**config.mk**
```make
export PLATFORM = ihp-sg13g2
export DESIGN_NAME = inst_rom_loader_flat
export DESIGN_NICKNAME = d
export VERILOG_FILES = /design/src/rtl/inst_mem_pkg.sv /design/src/rtl/inst_rom_loader_if.sv /design/src/rtl/byte_to_word_packer.sv /design/src/rtl/inst_rom_loader.sv /design/src/flat_wrapper.sv
export SDC_FILE = /design/constraint.sdc
export NUM_CORES = 1
export LEC_CHECK = 0
export BUFFER_PORTS_ARGS = -buffer_cell sg13g2_buf_2
export CORE_MARGIN = 22
export CORE_UTILIZATION = 35
export DETAILED_ROUTE_END_ITERATION = 7
export PLACE_DENSITY = 0.62
export SETUP_SLACK_MARGIN = 0.15
export SLEW_MARGIN = 25
export SYNTH_ARGS = -nofsm -noshare
export SYNTH_HDL_FRONTEND = slang
export SYNTH_SLANG_ARGS = --single-unit
```
**constraint.sdc**
```tcl
create_clock -name clock -period 1.29 [get_ports clock]
set_input_delay 0.0645 -clock clock [delete_from_list [all_inputs] [get_ports clock]]
set_output_delay 0.0645 -clock clock [all_outputs]
set_load 0.03 [all_outputs]
```
**src/rtl/inst_mem_pkg.sv**
```systemverilog
// Shared instruction-memory definitions: default depth, loader FSM states and word/address types.
package inst_mem_pkg;

    localparam int INST_ADDR_WIDTH = 5;

    typedef enum logic [1:0] {
        LDR_IDLE,
        LDR_LOAD,
        LDR_CHECK,
        LDR_FIN
    } ldr_state_t;

    typedef logic [31:0] word_t;
    typedef logic [31:0] byte_addr_t;

endpackage

```
**src/rtl/inst_rom_loader_if.sv**
```systemverilog
// Byte-stream valid/ready channel feeding the instruction-store loader.
interface inst_rom_loader_if;

    logic       s_valid;
    logic [7:0] s_data;
    logic       s_ready;

    modport master (output s_valid, output s_data, input s_ready);
    modport slave  (input s_valid, input s_data, output s_ready);

endinterface

```
**src/rtl/byte_to_word_packer.sv**
```systemverilog
// Collects four accepted stream bytes into one 32-bit word; word_valid pulses the cycle after the 4th byte.
module byte_to_word_packer
    import inst_mem_pkg::*;
#(
    parameter int SWAP_BYTES = 1
) (
    input  logic       clock,
    input  logic       reset,
    input  logic       clear,
    input  logic       byte_valid,
    input  logic [7:0] byte_data,
    output logic       last_byte,
    output logic       word_valid,
    output word_t      word
);

    logic [1:0] byte_cnt;
    word_t      shreg;
    word_t      shreg_next;

    // Lane order: SWAP_BYTES puts the first stream byte in the MSB lane.
    always_comb begin
        shreg_next = shreg;
        if (SWAP_BYTES != 0) shreg_next = {shreg[23:0], byte_data};
        else                 shreg_next = {byte_data, shreg[31:8]};
    end

    assign last_byte = (byte_cnt == 2'd3);

    always_ff @(posedge clock) begin
        if (reset) begin
            byte_cnt   <= 2'd0;
            shreg      <= '0;
            word_valid <= 1'b0;
            word       <= '0;
        end else begin
            word_valid <= 1'b0;
            if (clear) begin
                byte_cnt <= 2'd0;
            end else if (byte_valid) begin
                shreg    <= shreg_next;
                byte_cnt <= byte_cnt + 2'd1;
                if (last_byte) begin
                    word_valid <= 1'b1;
                    word       <= shreg_next;
                end
            end
        end
    end

endmodule

```
**src/rtl/inst_rom_loader.sv**
```systemverilog
// Instruction-store writer: byte stream -> 32-bit RAM writes, holds the CPU while loading.
// Optional LOADER_CHECKSUM_EN adds an XOR checksum word after the image.
//  state     | meaning
//  LDR_IDLE  | waiting for start, stream not accepted
//  LDR_LOAD  | accepting image bytes, one RAM write per 4 bytes
//  LDR_CHECK | accepting 4 checksum bytes, compared against XOR of stored words
//  LDR_FIN   | done pulse, release CPU
module inst_rom_loader
    import inst_mem_pkg::*;
#(
    parameter int ADDR_WIDTH = INST_ADDR_WIDTH,
    parameter int SWAP_BYTES = 1
) (
    input  logic                clock,
    input  logic                reset,
    input  logic                start,
    input  logic [ADDR_WIDTH:0] num_words,
    inst_rom_loader_if.slave    s,
    output logic                mem_we,
    output byte_addr_t          mem_addr,
    output word_t               mem_wdata,
    output logic                busy,
    output logic                cpu_hold,
    output logic                done,
    output logic                err
);

    localparam logic [ADDR_WIDTH:0]   DEPTH   = (ADDR_WIDTH+1)'(2 ** ADDR_WIDTH);
    localparam logic [ADDR_WIDTH-1:0] IDX_ONE = {{(ADDR_WIDTH-1){1'b0}}, 1'b1};

    ldr_state_t            state;
    logic [ADDR_WIDTH-1:0] word_idx;
    logic [ADDR_WIDTH-1:0] last_idx;
    logic                  s_ready_q;
    logic                  hs;
    logic                  pk_last;
    logic                  pk_valid;
    word_t                 pk_word;

    assign hs        = s.s_valid & s_ready_q;
    assign s.s_ready = s_ready_q;
    assign mem_addr  = {{(30-ADDR_WIDTH){1'b0}}, word_idx, 2'b00};
    assign mem_wdata = pk_word;
    assign cpu_hold  = busy;

    byte_to_word_packer #(.SWAP_BYTES(SWAP_BYTES)) u_packer (
        .clock      (clock),
        .reset      (reset),
        .clear      (state == LDR_IDLE),
        .byte_valid (hs),
        .byte_data  (s.s_data),
        .last_byte  (pk_last),
        .word_valid (pk_valid),
        .word       (pk_word)
    );

`ifdef LOADER_CHECKSUM_EN
    word_t csum;
    // The checksum word goes through the packer too but must never reach the RAM.
    assign mem_we = pk_valid && (state == LDR_LOAD);
`else
    assign mem_we = pk_valid;
`endif

    always_ff @(posedge clock) begin
        if (reset) begin
            state     <= LDR_IDLE;
            s_ready_q <= 1'b0;
            busy      <= 1'b0;
            done      <= 1'b0;
            err       <= 1'b0;
            word_idx  <= '0;
            last_idx  <= '0;
`ifdef LOADER_CHECKSUM_EN
            csum      <= '0;
`endif
        end else begin
            done <= 1'b0;
            case (state)
                LDR_IDLE: begin
                    if (start) begin
                        if (num_words == '0) begin
                            state <= LDR_FIN;
                            busy  <= 1'b1;
                            done  <= 1'b1;
                            err   <= 1'b0;
                        end else if (num_words > DEPTH) begin
                            err <= 1'b1;
                        end else begin
                            state     <= LDR_LOAD;
                            busy      <= 1'b1;
                            err       <= 1'b0;
                            s_ready_q <= 1'b1;
                            word_idx  <= '0;
                            last_idx  <= num_words[ADDR_WIDTH-1:0] - IDX_ONE;
`ifdef LOADER_CHECKSUM_EN
                            csum      <= '0;
`endif
                        end
                    end
                end
                LDR_LOAD: begin
                    // Drop ready on the 4th byte so the write cycle is a bubble.
                    if (hs && pk_last) s_ready_q <= 1'b0;
                    if (pk_valid) begin
                        word_idx <= word_idx + IDX_ONE;
`ifdef LOADER_CHECKSUM_EN
                        csum <= csum ^ pk_word;
`endif
                        if (word_idx == last_idx) begin
`ifdef LOADER_CHECKSUM_EN
                            state     <= LDR_CHECK;
                            s_ready_q <= 1'b1;
`else
                            state <= LDR_FIN;
                            done  <= 1'b1;
`endif
                        end else begin
                            s_ready_q <= 1'b1;
                        end
                    end
                end
`ifdef LOADER_CHECKSUM_EN
                LDR_CHECK: begin
                    if (hs && pk_last) s_ready_q <= 1'b0;
                    if (pk_valid) begin
                        err   <= (pk_word != csum);
                        state <= LDR_FIN;
                        done  <= 1'b1;
                    end
                end
`endif
                LDR_FIN: begin
                    state <= LDR_IDLE;
                    busy  <= 1'b0;
                end
                default: state <= LDR_IDLE;
            endcase
        end
    end

endmodule

```
**src/flat_wrapper.sv**
```systemverilog
// flat-port wrapper written by rule: the top's interface ports become plain ports
module inst_rom_loader_flat import inst_mem_pkg::*;
#(
    parameter int ADDR_WIDTH = INST_ADDR_WIDTH,
    parameter int SWAP_BYTES = 1
)
  (clock, reset, start, num_words, mem_we, mem_addr, mem_wdata, busy, cpu_hold, done, err, s_s_valid, s_s_data, s_s_ready);
  inst_rom_loader_if s_i ();
  input  logic clock;
  input  logic reset;
  input  logic start;
  input  logic [ADDR_WIDTH:0] num_words;
  output logic mem_we;
  output byte_addr_t mem_addr;
  output word_t mem_wdata;
  output logic busy;
  output logic cpu_hold;
  output logic done;
  output logic err;
  input wire logic [$bits(s_i.s_valid)-1:0] s_s_valid;
  input wire logic [$bits(s_i.s_data)-1:0] s_s_data;
  output wire logic [$bits(s_i.s_ready)-1:0] s_s_ready;
  assign s_i.s_valid = s_s_valid;
  assign s_i.s_data = s_s_data;
  assign s_s_ready = s_i.s_ready;
  inst_rom_loader #(.ADDR_WIDTH(ADDR_WIDTH), .SWAP_BYTES(SWAP_BYTES)) u_core (.clock(clock), .reset(reset), .start(start), .num_words(num_words), .s(s_i), .mem_we(mem_we), .mem_addr(mem_addr), .mem_wdata(mem_wdata), .busy(busy), .cpu_hold(cpu_hold), .done(done), .err(err));
endmodule
```
### Word-level counts from Yosys, hierarchy flattened

Cells that the tools add are included.
Widths: inputs -> output; s select.

| operators by class | value |
|---|---|
| add/subtract/negate cells | 3 |
| $lt $le $gt $ge | 1 |
| equal/unequal tests | 10 |
| mux-type cells | 29 |
| bitwise gates (word level) | 5 |
| reductions and logical operators | 15 |

Operator list:

| operator | number |
|---|---|
| $mux 5 | 4 |
| $mux 1 | 15 |
| $reduce_and 4->1 | 3 |
| $mux 2 | 5 |
| $pmux 5 s2 | 1 |
| $ne 2x2->1 const B | 4 |
| $gt 6x6->1 const B | 1 |
| $logic_not 6->1 | 1 |
| $pmux 1 s2 | 3 |
| $reduce_and 3->1 | 2 |
| $add 5x1->5 const B | 1 |
| $eq 5x5->1 | 1 |
| $reduce_and 5->1 | 1 |
| $sub 5x1->5 const B | 1 |
| $eq 2x2->1 const B | 2 |
| $not 1->1 | 4 |
| $pmux 2 s2 | 1 |
| $reduce_and 2->1 | 2 |
| $reduce_bool 2->1 | 2 |
| $ne 3x2->1 const B | 1 |
| $reduce_or 3->1 | 1 |
| $add 2x1->2 const B | 1 |
| $eq 2x1->1 const B | 1 |
| $logic_not 2->1 | 1 |
| 4 further kinds | 4 |

| word-level totals | value |
|---|---|
| register bits | 75 |
| output and inout port bits | 70 |
| word-level logic and storage cells | 74 |

### Logic depth before layout (Yosys ltp)

Gate-level depths: netlist of run 1.

| logic depth | value |
|---|---|
| word-level depth | 6 |
| depth in mapped cells | 7 |
| depth with buffers taken out | 4 |

### Modules after synthesis

Synthesis of run 1 repeated with hierarchy kept, for this count alone.

| unflattened totals | value |
|---|---|
| cell total of the unflattened synthesis | 405 |
| area total of the unflattened synthesis | 6,867.4 um^2 |

By module, submodules not included:

| module | instances | cells each | area each (um^2) |
|---|---|---|---|
| byte_to_word_packer | 1 | 263 | 4,918.8 |
| inst_rom_loader | 1 | 142 | 1,948.5 |

### Least setup slack after synthesis of run 1

Ideal clock, no wire load.

| timing | value |
|---|---|
| path type | flip-flop to flip-flop |
| start point | register u_core.s_ready_q (netlist: u_core.s.s_ready) |
| end point | register u_core.u_packer.word[23] |
| setup time | 0.126 ns |
| arrival | 0.962 ns |
| slack | 0.202 ns |
| stages on the path, launching flop included | 7 |
| buffers on the path | 2 |
| period minus slack after synthesis | 1.088 ns |
| path through | dfrbpq_1 nand2_1 nor3_1 buf_2 buf_1 nand2b_1 a21oi_1 |

| on the way | value |
|---|---|
| word-level cells in the longest chain between the ends | 2 |

RTL lines:

| item | RTL line | text |
|---|---|---|
| start, declared | inst_rom_loader.sv:34 | `logic s_ready_q;` |
| start signal, assigned | inst_rom_loader.sv:68 | `s_ready_q <= 1'b0;` |
| start signal, assigned | inst_rom_loader.sv:93 | `s_ready_q <= 1'b1;` |
| start signal, assigned | inst_rom_loader.sv:104 | `if (hs && pk_last) s_ready_q <= 1'b0;` |
| $and 1x1->1 | inst_rom_loader.sv:40 | `assign hs = s.s_valid & s_ready_q;` |
| $reduce_and 3->1 (no source line) | - |  |
| end signal, assigned | byte_to_word_packer.sv:45 | `word <= shreg_next;` |
| end, declared | byte_to_word_packer.sv:14 | `output word_t word` |

Every way passes these cells.
A chain may end at the register's enable or synchronous reset.

### Final worst setup path of run 1

| timing | value |
|---|---|
| start point | register u_core.state[0] |
| end point | register u_core.u_packer.word[26] |

| on the way | value |
|---|---|
| word-level cells in the longest chain between the ends | 3 |

RTL lines:

| item | RTL line | text |
|---|---|---|
| start, declared | inst_rom_loader.sv:31 | `ldr_state_t state;` |
| start signal, assigned | inst_rom_loader.sv:67 | `state <= LDR_IDLE;` |
| start signal, assigned | inst_rom_loader.sv:83 | `state <= LDR_FIN;` |
| start signal, assigned | inst_rom_loader.sv:90 | `state <= LDR_LOAD;` |
| $logic_not 2->1 | inst_rom_loader.sv:49 | `.clear (state == LDR_IDLE),` |
| $not 1->1 (no source line) | - |  |
| $reduce_and 3->1 (no source line) | - |  |

Every way passes these cells.

==> flow_metrics.py, run 1 <==
metrics = {
    "critical_path": {
        "reg2reg_slack_ns": 0.25,
        "destination_of_the_critical_timing_path": "u_core.u_packer.word[26]",
        "r2r_end": "u_core.u_packer.word[26]",
        "start_kind": "flop",
        "critical_path.reg2reg.startpoint": "u_core.state[0]",
        "critPathLaunch": "u_core.state[0]",
        "ff2ff_path_depth": 7,
        "worst_ep_required_time_ns": 1.50,
        "path_class": "flop to flop",
        "worstPathArrival_ns": 1.25,
        "endpoint_kind": "flop",
        "worst-path-max-fanout": 8,
    },
    "timing": {
        "final_max_slew_viol_count": 0,
        "fin_setup_tns_ns": 0,
        "max_slew_margin": 0.8805,
        "number_of_hold_violations_in_the_final_report": 0,
        "skew_ns": 0.01156,
        "rsz0062_at_grt": "no",
        "drv_fanout": 1,
        "worstMarginPinSlew_ns": 0.2996,
        "finalSetupViolCount": 0,
        "layout_min_cycle_time_ns": 1.040,
        "max_freq_ghz": 0.9611,
        "timing.final.crit_share": 0.8066,
    },
    "yosys": {
        "synth.yosys.seq_area_share": 0.5617,
        "yosysWarnings": 1,
        "syn-instance-count": 407,
        "postSynthRegisterBits": 75,
        "synth.most_common_cell": "nand2_1",
        "yosys.cell_types.count": 29,
        "synth-main-ff-cell": "dfrbpq_1",
        "syn_area_sq_mm": 0.006541,
        "synth_top_cell_by_area": "dfrbpq_1",
        "synth_area_leaders": "dfrbpq_1 56%, nand2_1 9.5%, a21oi_1 9.4%",
        "synth.cells.most_frequent": "86 x nand2_1, 75 x dfrbpq_1, 68 x a21oi_1",
        "synth_top_area_frac": 0.5617,
        "avgSynthCellArea_sq_um": 16.07,
    },
    "die": {
        "die-width_um": 180.7,
        "floorplan.tapcells": 0,
        "fp.coreArea_sq_mm": 0.01804,
        "ioPinCount": 88,
        "fp-row-count": 35,
        "floorplan.initialDensity": 0.3627,
        "die_y_um": 180.7,
        "floorplan.die_area_sq_mm": 0.03265,
    },
    "outcome": {
        "failed_checks": "fanout limit",
        "outcome": "finished with violations",
    },
    "power": {
        "power.internal_mw": 4.223,
        "power_density_mw_per_mm2": 594.8,
        "total_switching_power_mw": 0.8185,
        "seqPwrFrac": 0.634,
        "power.leakage_nw": 633.3,
        "sw_frac_of_total": 0.1623,
        "pwr-share-comb": 0.057,
        "ir_worst_vdd_mv": 5.198,
        "clock_power_share": 0.309,
    },
    "final_layout": {
        "area.sequential_sq_mm": 0.003678,
        "footprint_of_the_multi_input_gates_sq_mm": 0.002429,
        "diodes": 0,
        "drive_gt1_frac": 0.1684,
        "area_growth_pct": 29.60,
        "fillers": 1091,
        "design_area_sq_mm": 0.008477,
        "nets": 603,
    },
    "placement": {
        "place_congestion": 0.5297,
        "port_buffers": 60,
        "dp_hpwl_um": 10000,
        "placed_area_sq_mm": 0.007855,
    },
    "drt": {
        "route.final.wire_length_um": 12680,
        "via_per_inst": 5.027,
        "drc": 0,
        "detail_route.iter0.violations": 108,
        "num_vias": 2956,
        "first_pass_iteration_count_of_the_detailed_router": 4,
        "wl_per_cell_um": 21.56,
        "final_antenna_net_count": 0,
    },
    "clock_tree": {
        "cts_num_sinks": 75,
        "clkSlewWorstSetupHoldPaths_ns": 0.03,
        "cts_post_setup_buffers_inserted": 0,
        "cts-root-buf": "buf_4",
        "tritoncts.num_buffers": 17,
        "insertion_delay_ns": 0.34,
        "cts_max_level": 4,
        "cts.path.max_buffers": 2,
        "tritoncts": "done",
    },
    "global_routing": {
        "grt_start_max_net_pins": 17,
        "grt.total_usage": 0.05322,
        "antenna_found_initial": 0,
        "grt_pass1_wl_um": 19950,
        "grt.overflow.total": 0,
        "grt_pass1_vias": 3092,
    },
    "job": {
        "timing.max_cap.violations": 0,
    },
    "hold_path": {
        "hold_path_class": "primary input to flop",
    },
}
[flip-flops by register name, indices dropped and copies added (netlist names)]
register                    flops
u_core.busy                     1
u_core.done                     1
u_core.err                      1
u_core.last_idx                 5
u_core.s.s_ready                1
u_core.state                    2
u_core.u_packer.byte_cnt        2
u_core.u_packer.shreg          24
u_core.u_packer.word           32
u_core.u_packer.word_valid      1
u_core.word_idx                 5
[cells in the final DEF, fill, tap and decap left out]
| master | count |
|---|---|
| a21oi_2 | 1 |
| nor2_2 | 1 |
| inv_1 | 15 |
| or2_2 | 1 |
| a221oi_1 | 4 |
| a21oi_1 | 67 |
| nand2_2 | 2 |
| dfrbpq_2 | 2 |
| dfrbpq_1 | 73 |
| mux2_1 | 4 |
| nand3_1 | 3 |
| nor3_1 | 8 |
| dlygate4sd3_1 | 11 |
| buf_2 | 66 |
| nor4_1 | 1 |
| or4_1 | 2 |
| nor2_1 | 10 |
| or2_1 | 1 |
| a21o_1 | 1 |
| or3_1 | 1 |
| and4_1 | 2 |
| nor3_2 | 1 |
| and3_1 | 1 |
| tielo | 27 |
| buf_4 | 1 |
| buf_1 | 26 |
| xor2_1 | 8 |
| nand2_1 | 84 |
| nor2b_1 | 10 |
| buf_8 | 24 |
| o21ai_1 | 10 |
| and2_1 | 4 |
| nand4_1 | 7 |
| tiehi | 75 |
| nand2b_1 | 34 |
[power groups by stage]
| stage | Combinational [mW] | Sequential [mW] | Clock (mW) |
|---|---|---|---|
| 2_1_floorplan | 0.183 | 3.23 | 0 |
| 3_3_place_gp | 0.250 | 3.23 | 0 |
| 3_5_place_dp | 0.253 | 3.23 | 0 |
| 4_1_cts | 0.274 | 3.20 | 1.61 |
| 5_1_grt | 0.314 | 3.20 | 1.71 |
| 6_report | 0.285 | 3.20 | 1.56 |
[metrics by stage]
stage | util | power (mW) | setup slack [ns] | instances | hold slack [ns]
2_1_floorplan | - | 3.413 | 0.2025 | 507 | 0.1703
3_3_place_gp | 0.4355 | 3.478 | 0.1654 | 555 | 0.2465
3_5_place_dp | 0.4355 | 3.482 | 0.1217 | 555 | 0.2493
4_1_cts | 0.4687 | 5.084 | 0.1530 | 588 | 0.005758
5_1_grt | 0.4700 | 5.218 | 0.1442 | 588 | 0.0004710
6_report | 0.4700 | 5.042 | 0.2495 | 588 | 0.02231
[worst min-delay path by stage]
stage,startpoint,endpoint,slack (ns),cells after the start
after global placement,s_s_data[0],u_core.u_packer.shreg[0],0.25,3
after detailed placement,s_s_data[6],u_core.u_packer.word[6],0.25,3
final,s_s_valid,u_core.u_packer.byte_cnt[1],0.02,4
after global routing,s_s_valid,u_core.u_packer.byte_cnt[1],0.0005,4
after CTS,s_s_valid,u_core.u_packer.byte_cnt[1],0.006,4
after floorplan,s_s_data[0],u_core.u_packer.shreg[0],0.17,2
[kinds of logic (layout without fill, tap and decap cells)]
| kind of cell | count (synthesis) | after routing | share of synthesized area |
|---|---|---|---|
| other cells | 2 | 102 | 0.002219 |
| flops | 75 | 75 | 0.5617 |
| xor+xnor | 8 | 8 | 0.01775 |
| compound gates | 83 | 83 | 0.1190 |
| mux | 4 | 4 | 0.01110 |
| simple gates | 173 | 173 | 0.2205 |
| buf+inv | 62 | 143 | 0.06768 |
[worst max-delay path, stage by stage (launching register included)]
cell	delay, ns
dfrbpq_1	0.24
nor2_2	0.09
nor3_2	0.13
buf_8	0.12
buf_8	0.08
buf_1	0.12
nand2b_1	0.10
a21oi_1	0.06
[per-layer routing]
layer   routed length [um]  GRT usage
Metal5                   0          0
Metal4                 185          0
Metal3                5349    0.08274
Metal2                7141     0.1364
[area by class of cell]
| class | instances | area share |
|---|---|---|
| Clock inverter | 5 | 0.003211 |
| Sequential cell | 75 | 0.4339 |
| Inverter | 10 | 0.006421 |
| Timing Repair Buffer | 111 | 0.1363 |
| Tie cell | 102 | 0.08733 |
| Clock buffer | 17 | 0.04623 |
| Multi-Input combinational cell | 268 | 0.2866 |
[what timing repair did]
action | 4_1_cts | 5_1_grt
endpoints found under the hold margin | 18 | 0
setup endpoints to repair | 0 | 59
hold buffers | 11 | 0
resized for setup | 0 | 6
(Power assumes the default switching activity.)
==> inputs of run 2 (changes only) <==
--- a/config.mk
+++ b/config.mk
@@ -5,11 +5,12 @@
 export SDC_FILE = /design/constraint.sdc
 export NUM_CORES = 1
 export LEC_CHECK = 0
+export ABC_AREA = 1
 export BUFFER_PORTS_ARGS = -buffer_cell sg13g2_buf_2
 export CORE_MARGIN = 22
 export CORE_UTILIZATION = 35
 export DETAILED_ROUTE_END_ITERATION = 7
-export PLACE_DENSITY = 0.62
+export PLACE_DENSITY = 0.65
 export SETUP_SLACK_MARGIN = 0.15
 export SLEW_MARGIN = 25
 export SYNTH_ARGS = -nofsm -noshare
==> constraint.sdc (replaced) <==
create_clock -name clock -period 0.9 [get_ports clock]
set_input_delay 0.045 -clock clock [delete_from_list [all_inputs] [get_ports clock]]
set_output_delay 0.045 -clock clock [all_outputs]
set_load 0.03 [all_outputs]
==> run 2 against run 1 <==
Compared with the run above: the flow finishes with violations (fanout limit, setup timing); register-to-register slack worse by 0.31 ns; non-clock buffer count grew 59; worst hold slack gained 0.0093 ns; worst setup slack worse by 0.31 ns; die area shrank 2.3%; synthesized cell count is 1.7% higher; global-route usage up 0.56 points; routed wire length up 8.3%; clock power increased by 54%; sequential share of layout area fell by 6.0 points; critical endpoint is now u_core.u_packer.word[11]; critical path type unchanged; via count is 7.3% higher; core utilization up 8.6 points.
==> flow_metrics.py, run 2 <==
metrics = {
    "power": {
        "seqPwrFrac": 0.605,
        "ir_worst_vdd_mv": 11.37,
        "clock_power_share": 0.315,
        "power.leakage_nw": 569.1,
        "sw_frac_of_total": 0.1726,
        "pwr-share-comb": 0.080,
        "total_switching_power_mw": 1.321,
        "power.internal_mw": 6.333,
        "power_density_mw_per_mm2": 773.7,
        "total_power_mw": 7.655,
    },
    "critical_path": {
        "endpoint_kind": "flop",
        "start_kind": "flop",
        "worstPathArrival_ns": 1.17,
        "worst-path-max-fanout": 8,
        "count_of_buffer_and_inverter_cells_on_the_critical_path": 2,
        "worst_ep_required_time_ns": 1.11,
        "timing.critical_path.cells": "nand2_2, nor2_2, nand2_2, buf_8, buf_8, o21ai_1, a21oi_2",
        "slowest_delay_ns": 0.20,
        "path_delay_family": "simple AND/OR/NAND/NOR gates",
        "path_class": "flop to flop",
        "timing.critical_path.slowest_stage_cell": "dfrbpq_2",
    },
    "job": {
        "timing.max_cap.violations": 0,
    },
    "placement": {
        "place_congestion": 0.5284,
        "placement.setup.worst_slack_ns": -0.08891,
        "dp_hpwl_um": 10270,
        "numPlacedInstances": 601,
        "port_buffers": 60,
    },
    "final_layout": {
        "fillers": 960,
        "footprint_of_the_multi_input_gates_sq_mm": 0.002094,
        "diodes": 0,
        "drive_gt1_frac": 0.2960,
        "final_common_cell": "tiehi",
        "final_cell_count_no_fill": 669,
        "largest_reg_flops": 32,
        "post-route-util": 0.5564,
        "nets": 674,
        "area.sequential_sq_mm": 0.003696,
        "largest_registers": "u_core.u_packer.word x32, u_core.u_packer.shreg x24",
        "top_register": "u_core.u_packer.word",
        "most-common-layout-cells": "75 x tiehi, 74 x inv_1, 72 x buf_2, 67 x o21ai_1, 63 x dfrbpq_1",
        "area_growth_pct": 55.89,
    },
    "clock_tree": {
        "cts-root-buf": "buf_4",
        "clkSlewWorstSetupHoldPaths_ns": 0.03,
        "tritoncts": "done",
        "cts_max_level": 4,
        "insertion_delay_ns": 0.33,
        "tritoncts.num_buffers": 17,
        "cts_num_sinks": 75,
        "cts.path.max_buffers": 2,
    },
    "yosys": {
        "avgSynthCellArea_sq_um": 15.33,
        "syn_area_sq_mm": 0.006347,
        "syn-instance-count": 414,
        "yosys.cell_types.count": 20,
        "synth-main-ff-cell": "dfrbpq_1",
        "synth_top_area_frac": 0.5789,
        "synth.most_common_cell": "inv_1",
        "synth.yosys.seq_area_share": 0.5789,
        "postSynthRegisterBits": 75,
        "synth.cells.most_frequent": "76 x inv_1, 75 x dfrbpq_1, 68 x a21oi_1",
        "yosysWarnings": 1,
        "synth_top_cell_by_area": "dfrbpq_1",
        "synth_area_leaders": "dfrbpq_1 58%, a21oi_1 9.7%, o21ai_1 9.6%",
    },
    "global_routing": {
        "grt_start_max_net_pins": 17,
        "antenna_found_initial": 0,
        "grt_pass1_wl_um": 21160,
        "grt_pass1_vias": 3353,
        "grt.total_usage": 0.05883,
        "grt.overflow.total": 0,
    },
    "drt": {
        "final_antenna_net_count": 0,
        "num_vias": 3173,
        "first_pass_iteration_count_of_the_detailed_router": 4,
        "wl_per_cell_um": 20.52,
        "drc": 0,
        "detail_route.iter0.violations": 116,
        "via_per_inst": 4.743,
        "route.final.wire_length_um": 13730,
    },
    "die": {
        "floorplan.die_area_sq_mm": 0.03192,
        "fp-row-count": 35,
        "die-width_um": 178.7,
        "floorplan.tapcells": 0,
        "floorplan.initialDensity": 0.3569,
        "ioPinCount": 88,
        "die_y_um": 178.7,
        "fp.coreArea_sq_mm": 0.01778,
    },
    "timing": {
        "final_max_slew_viol_count": 0,
        "layout_min_cycle_time_ns": 0.9630,
        "timing.final.crit_share": 1.070,
        "worstMarginPinSlew_ns": 0.1874,
        "number_of_hold_violations_in_the_final_report": 0,
        "skew_ns": 0.006130,
        "finalSetupViolCount": 39,
        "final.setup.worst_slack_ns": -0.06303,
        "rsz0062_at_grt": "yes",
        "max_freq_ghz": 1.038,
        "max_slew_margin": 0.9253,
        "drv_fanout": 1,
    },
    "outcome": {
        "failed_checks": "fanout limit, setup timing",
        "outcome": "finished with violations",
    },
    "hold_path": {
        "hold_path_class": "primary input to flop",
    },
}
-- run 2: logic make-up after synthesis --
group | after synthesis | share of synthesized area
AND/OR/NAND/NOR | 72 | 0.09263
AO/OA/AOI/OAI | 139 | 0.1998
buffers and inverters | 123 | 0.1195
other | 2 | 0.002287
XOR/XNOR | 3 | 0.006861
flip-flops | 75 | 0.5789
-- run 2: power by group through the flow --
stage	clock, mW	combinational [mW]	sequential [mW]
floorplan	0	0.306	4.68
global route	2.61	0.675	4.63
global placement	0	0.447	4.67
detailed placement	0	0.458	4.67
CTS	2.49	0.548	4.62
finish	2.41	0.615	4.63
-- run 2: layer usage --
layer,routed length (um),track usage,part of all wire
Metal3,5685,0.08820,0.41
Metal5,0,0,0
Metal4,346,0.0005781,0.025
Metal2,7696,0.1546,0.56
-- run 2: metrics by stage --
| stage | hold slack (ns) | setup TNS [ns] | cell area, sq um |
|---|---|---|---|
| CTS | 0.005238 | -0.6262 | 9535 |
| global route | 0.02138 | -4.383 | 9894 |
| floorplan | 0.09772 | 0 | 7443 |
| detailed placement | 0.2601 | -0.9746 | 8170 |
| global placement | 0.2573 | -0.3416 | 8170 |
| finish | 0.03160 | -0.7803 | 9894 |
-- run 2: worst paths after layout --
kind / depth (start not counted) / slack (ns) / end / from
worst min-delay path: 3 / 0.03 / u_core.busy / reset
worst min register to register: 2 / 0.28 / u_core.u_packer.word[24] / u_core.u_packer.word[24]
worst max-delay path: 7 / -0.06 / u_core.u_packer.word[11] / u_core.s.s_ready
worst max register to register: 7 / -0.06 / u_core.u_packer.word[11] / u_core.s.s_ready
-- run 2: final cells by class --
class	instances	share of cell area
Sequential cell	75	0.3736
Timing Repair Buffer	170	0.2468
Multi-Input combinational cell	214	0.2116
Tie cell	102	0.07482
Clock buffer	27	0.04695
Inverter	76	0.04346
Clock inverter	5	0.002751
-- run 2: repair_timing --
item	CTS	global route
endpoints found under the hold margin	19	0
resized for setup	72	33
pin swaps	21	24
setup endpoints to repair	74	79
cloned	0	0
hold buffers	11	0
setup buffers	12	13
-- run 2: worst register-to-register path: stages, from the launching register on --
cell and delay [ns]:
dfrbpq_2 0.20, nand2_2 0.07, nor2_2 0.07, nand2_2 0.11, buf_8 0.13, buf_8 0.09, o21ai_1 0.13, a21oi_2 0.05
==> inputs of run 3 (changes only) <==
--- a/config.mk
+++ b/config.mk
@@ -5,12 +5,13 @@
 export SDC_FILE = /design/constraint.sdc
 export NUM_CORES = 1
 export LEC_CHECK = 0
-export ABC_AREA = 1
+export ABC_AREA = 0
 export BUFFER_PORTS_ARGS = -buffer_cell sg13g2_buf_2
 export CORE_MARGIN = 22
 export CORE_UTILIZATION = 35
+export CTS_BUF_LIST = sg13g2_buf_16
 export DETAILED_ROUTE_END_ITERATION = 7
-export PLACE_DENSITY = 0.65
+export PLACE_DENSITY = 0.64
 export SETUP_SLACK_MARGIN = 0.15
 export SLEW_MARGIN = 25
 export SYNTH_ARGS = -nofsm -noshare
==> run 3 against run 2 <==
Compared with the run above: the run still ends with fanout limit, setup timing unresolved; global-route usage increased by 0.060 points; flip-flop and latch count unchanged; critical path depth unchanged; maximum frequency grew 6.4%; critical endpoint is now u_core.u_packer.word[15]; largest cell class unchanged.
==> flow_metrics.py, run 3 (synthesis results as in run 1) <==
metrics = {
    "die": {
        "die-width_um": 180.7,
        "floorplan.tapcells": 0,
        "ioPinCount": 88,
        "die_y_um": 180.7,
        "floorplan.die_area_sq_mm": 0.03265,
        "floorplan.initialDensity": 0.3627,
        "fp-row-count": 35,
        "fp.coreArea_sq_mm": 0.01804,
    },
    "critical_path": {
        "path_delay_family": "simple AND/OR/NAND/NOR gates",
        "critical_path.reg2reg.startpoint": "u_core.state[1]",
        "path_class": "flop to flop",
        "reg2reg_slack_ns": -0.005,
        "count_of_buffer_and_inverter_cells_on_the_critical_path": 3,
        "timing.critical_path.mode_cell": "buf_16",
        "slowest_delay_ns": 0.19,
        "critPathLaunch": "u_core.state[1]",
        "ff2ff_path_depth": 7,
        "worst_ep_required_time_ns": 0.98,
        "endpoint_kind": "flop",
        "worst-path-max-fanout": 8,
        "start_kind": "flop",
        "r2r_end": "u_core.u_packer.word[15]",
        "worstPathArrival_ns": 0.99,
        "timing.critical_path.slowest_stage_cell": "dfrbpq_2",
        "timing.critical_path.cells": "nor2_2, nor3_2, buf_8, buf_16, buf_16, nand2b_2, a21oi_2",
    },
    "final_layout": {
        "drive_gt1_frac": 0.4000,
        "largest_registers": "u_core.u_packer.word x32, u_core.u_packer.shreg x24",
        "area_growth_pct": 55.37,
        "most-common-layout-cells": "75 x tiehi, 73 x buf_2, 61 x dfrbpq_1, 60 x nand2_2, 50 x a21oi_2",
        "final_common_cell": "tiehi",
        "nets": 635,
        "top_register": "u_core.u_packer.word",
        "largest_reg_flops": 32,
        "post-route-util": 0.5635,
        "diodes": 0,
        "final_cell_count_no_fill": 630,
    },
    "placement": {
        "port_buffers": 60,
        "dp_hpwl_um": 10630,
        "place_congestion": 0.5363,
        "numPlacedInstances": 580,
    },
    "clock_tree": {
        "clkSlewWorstSetupHoldPaths_ns": 0.02,
        "tritoncts": "done",
        "cts_max_level": 4,
        "cts_num_sinks": 75,
        "cts.path.max_buffers": 2,
        "tritoncts.num_buffers": 17,
        "cts-root-buf": "buf_16",
        "insertion_delay_ns": 0.22,
    },
    "timing": {
        "max_freq_ghz": 1.105,
        "timing.final.crit_share": 1.005,
        "worst_hold_slack_ns": 0.01546,
        "skew_ns": 0.01037,
        "number_of_hold_violations_in_the_final_report": 0,
        "fin_setup_tns_ns": -0.007678,
        "layout_min_cycle_time_ns": 0.9047,
        "final_max_slew_viol_count": 0,
        "final.setup.worst_slack_ns": -0.004688,
        "max_slew_margin": 0.9055,
        "drv_fanout": 1,
        "finalSetupViolCount": 3,
        "worstMarginPinSlew_ns": 0.2370,
        "rsz0062_at_grt": "yes",
    },
    "drt": {
        "num_vias": 3083,
        "detail_route.iter0.violations": 101,
        "via_per_inst": 4.894,
        "final_antenna_net_count": 0,
        "drc": 0,
        "wl_per_cell_um": 22.55,
        "first_pass_iteration_count_of_the_detailed_router": 5,
        "route.final.wire_length_um": 14210,
    },
    "job": {
        "timing.max_cap.violations": 0,
    },
    "global_routing": {
        "grt.total_usage": 0.05943,
        "global_route_metal4_utilization": 0,
        "global_route.usage.metal2": 0.1563,
        "grt_pass1_wl_um": 21880,
        "grt.overflow.total": 0,
        "global_route.usage.metal3": 0.08932,
        "grt_pass1_vias": 3307,
        "grt_start_max_net_pins": 17,
        "top_usage_layer_grt": "Metal2",
        "antenna_found_initial": 0,
    },
    "hold_path": {
        "hold_path_class": "primary input to flop",
        "min_path_cells": 3,
        "worstHoldStart": "s_s_data[6]",
        "holdPathEnd": "u_core.u_packer.word[6]",
    },
    "power": {
        "power.leakage_nw": 575.8,
        "ir_worst_vdd_mv": 27.63,
        "power_density_mw_per_mm2": 889.0,
    },
    "outcome": {
        "failed_checks": "fanout limit, setup timing",
        "outcome": "finished with violations",
    },
}
## run 3: cell count changes in the layout (fill, tap and decap cells not counted), moves of 28 or more
cell      change
buf_8        -28
nand2_2      +48
nand2b_1     +32
inv_1        -49
o21ai_1      -57
a21oi_1      -29
a21oi_2      +29
## run 3: repair_timing
action	4_1_cts	5_1_grt
endpoints found under the hold margin	2	0
setup buffers	12	4
setup endpoints to repair	74	77
gates resized for setup	74	58
hold buffers	2	0
pin swaps	41	28
## run 3: layout make-up
| class | instances | area, sq um |
|---|---|---|
| fill | 955 | 7873 |
| sequential | 75 | 3700 |
| multi-input combinational | 268 | 2943 |
| timing repair buffer | 143 | 1872 |
| clock buffer | 17 | 771.1 |
| tie | 102 | 740.3 |
| clock inverter | 15 | 81.65 |
| inverter | 10 | 54.43 |
## run 3: worst max path at each step
stage                                    end  slack [ns]  cells after the start
floorplan                 u_core.last_idx[3]       -0.07                      5
global placement             u_core.state[1]       -0.11                      6
detailed placement           u_core.state[1]       -0.15                      6
CTS                 u_core.u_packer.word[30]      -0.004                      7
global route        u_core.u_packer.word[23]       -0.08                      7
finish              u_core.u_packer.word[15]      -0.005                      7
## run 3: worst register-to-register path, stage by stage (launching register included)
cell and delay, ns:
dfrbpq_2 0.19, nor2_2 0.10, nor3_2 0.06, buf_8 0.09
buf_16 0.08, buf_16 0.07, nand2b_2 0.11, a21oi_2 0.07
## run 3: power breakdown
| part | switching [mW] | internal [mW] |
|---|---|---|
| Clock | 1.18 | 2.77 |
| Combinational | 0.310 | 0.171 |
| Sequential | 0.0211 | 4.58 |
## run 3: routing by layer
metal | vias up | wire length [um] | share of wire
Metal1 | 1718 | - | -
Metal2 | 1316 | 8169 | 0.58
Metal3 | 49 | 5774 | 0.41
Metal4 | 0 | 262 | 0.018
Metal5 | - | 0 | 0
## run 3: metrics by stage
stage	power (mW)	setup slack (ns)	cell area, sq um
2_1_floorplan	4.927	-0.06816	7751
6_report	9.034	-0.004688	10160
5_1_grt	9.293	-0.08180	10160
3_3_place_gp	5.033	-0.1109	8256
4_1_cts	9.074	-0.003616	9742
3_5_place_dp	5.038	-0.1483	8256
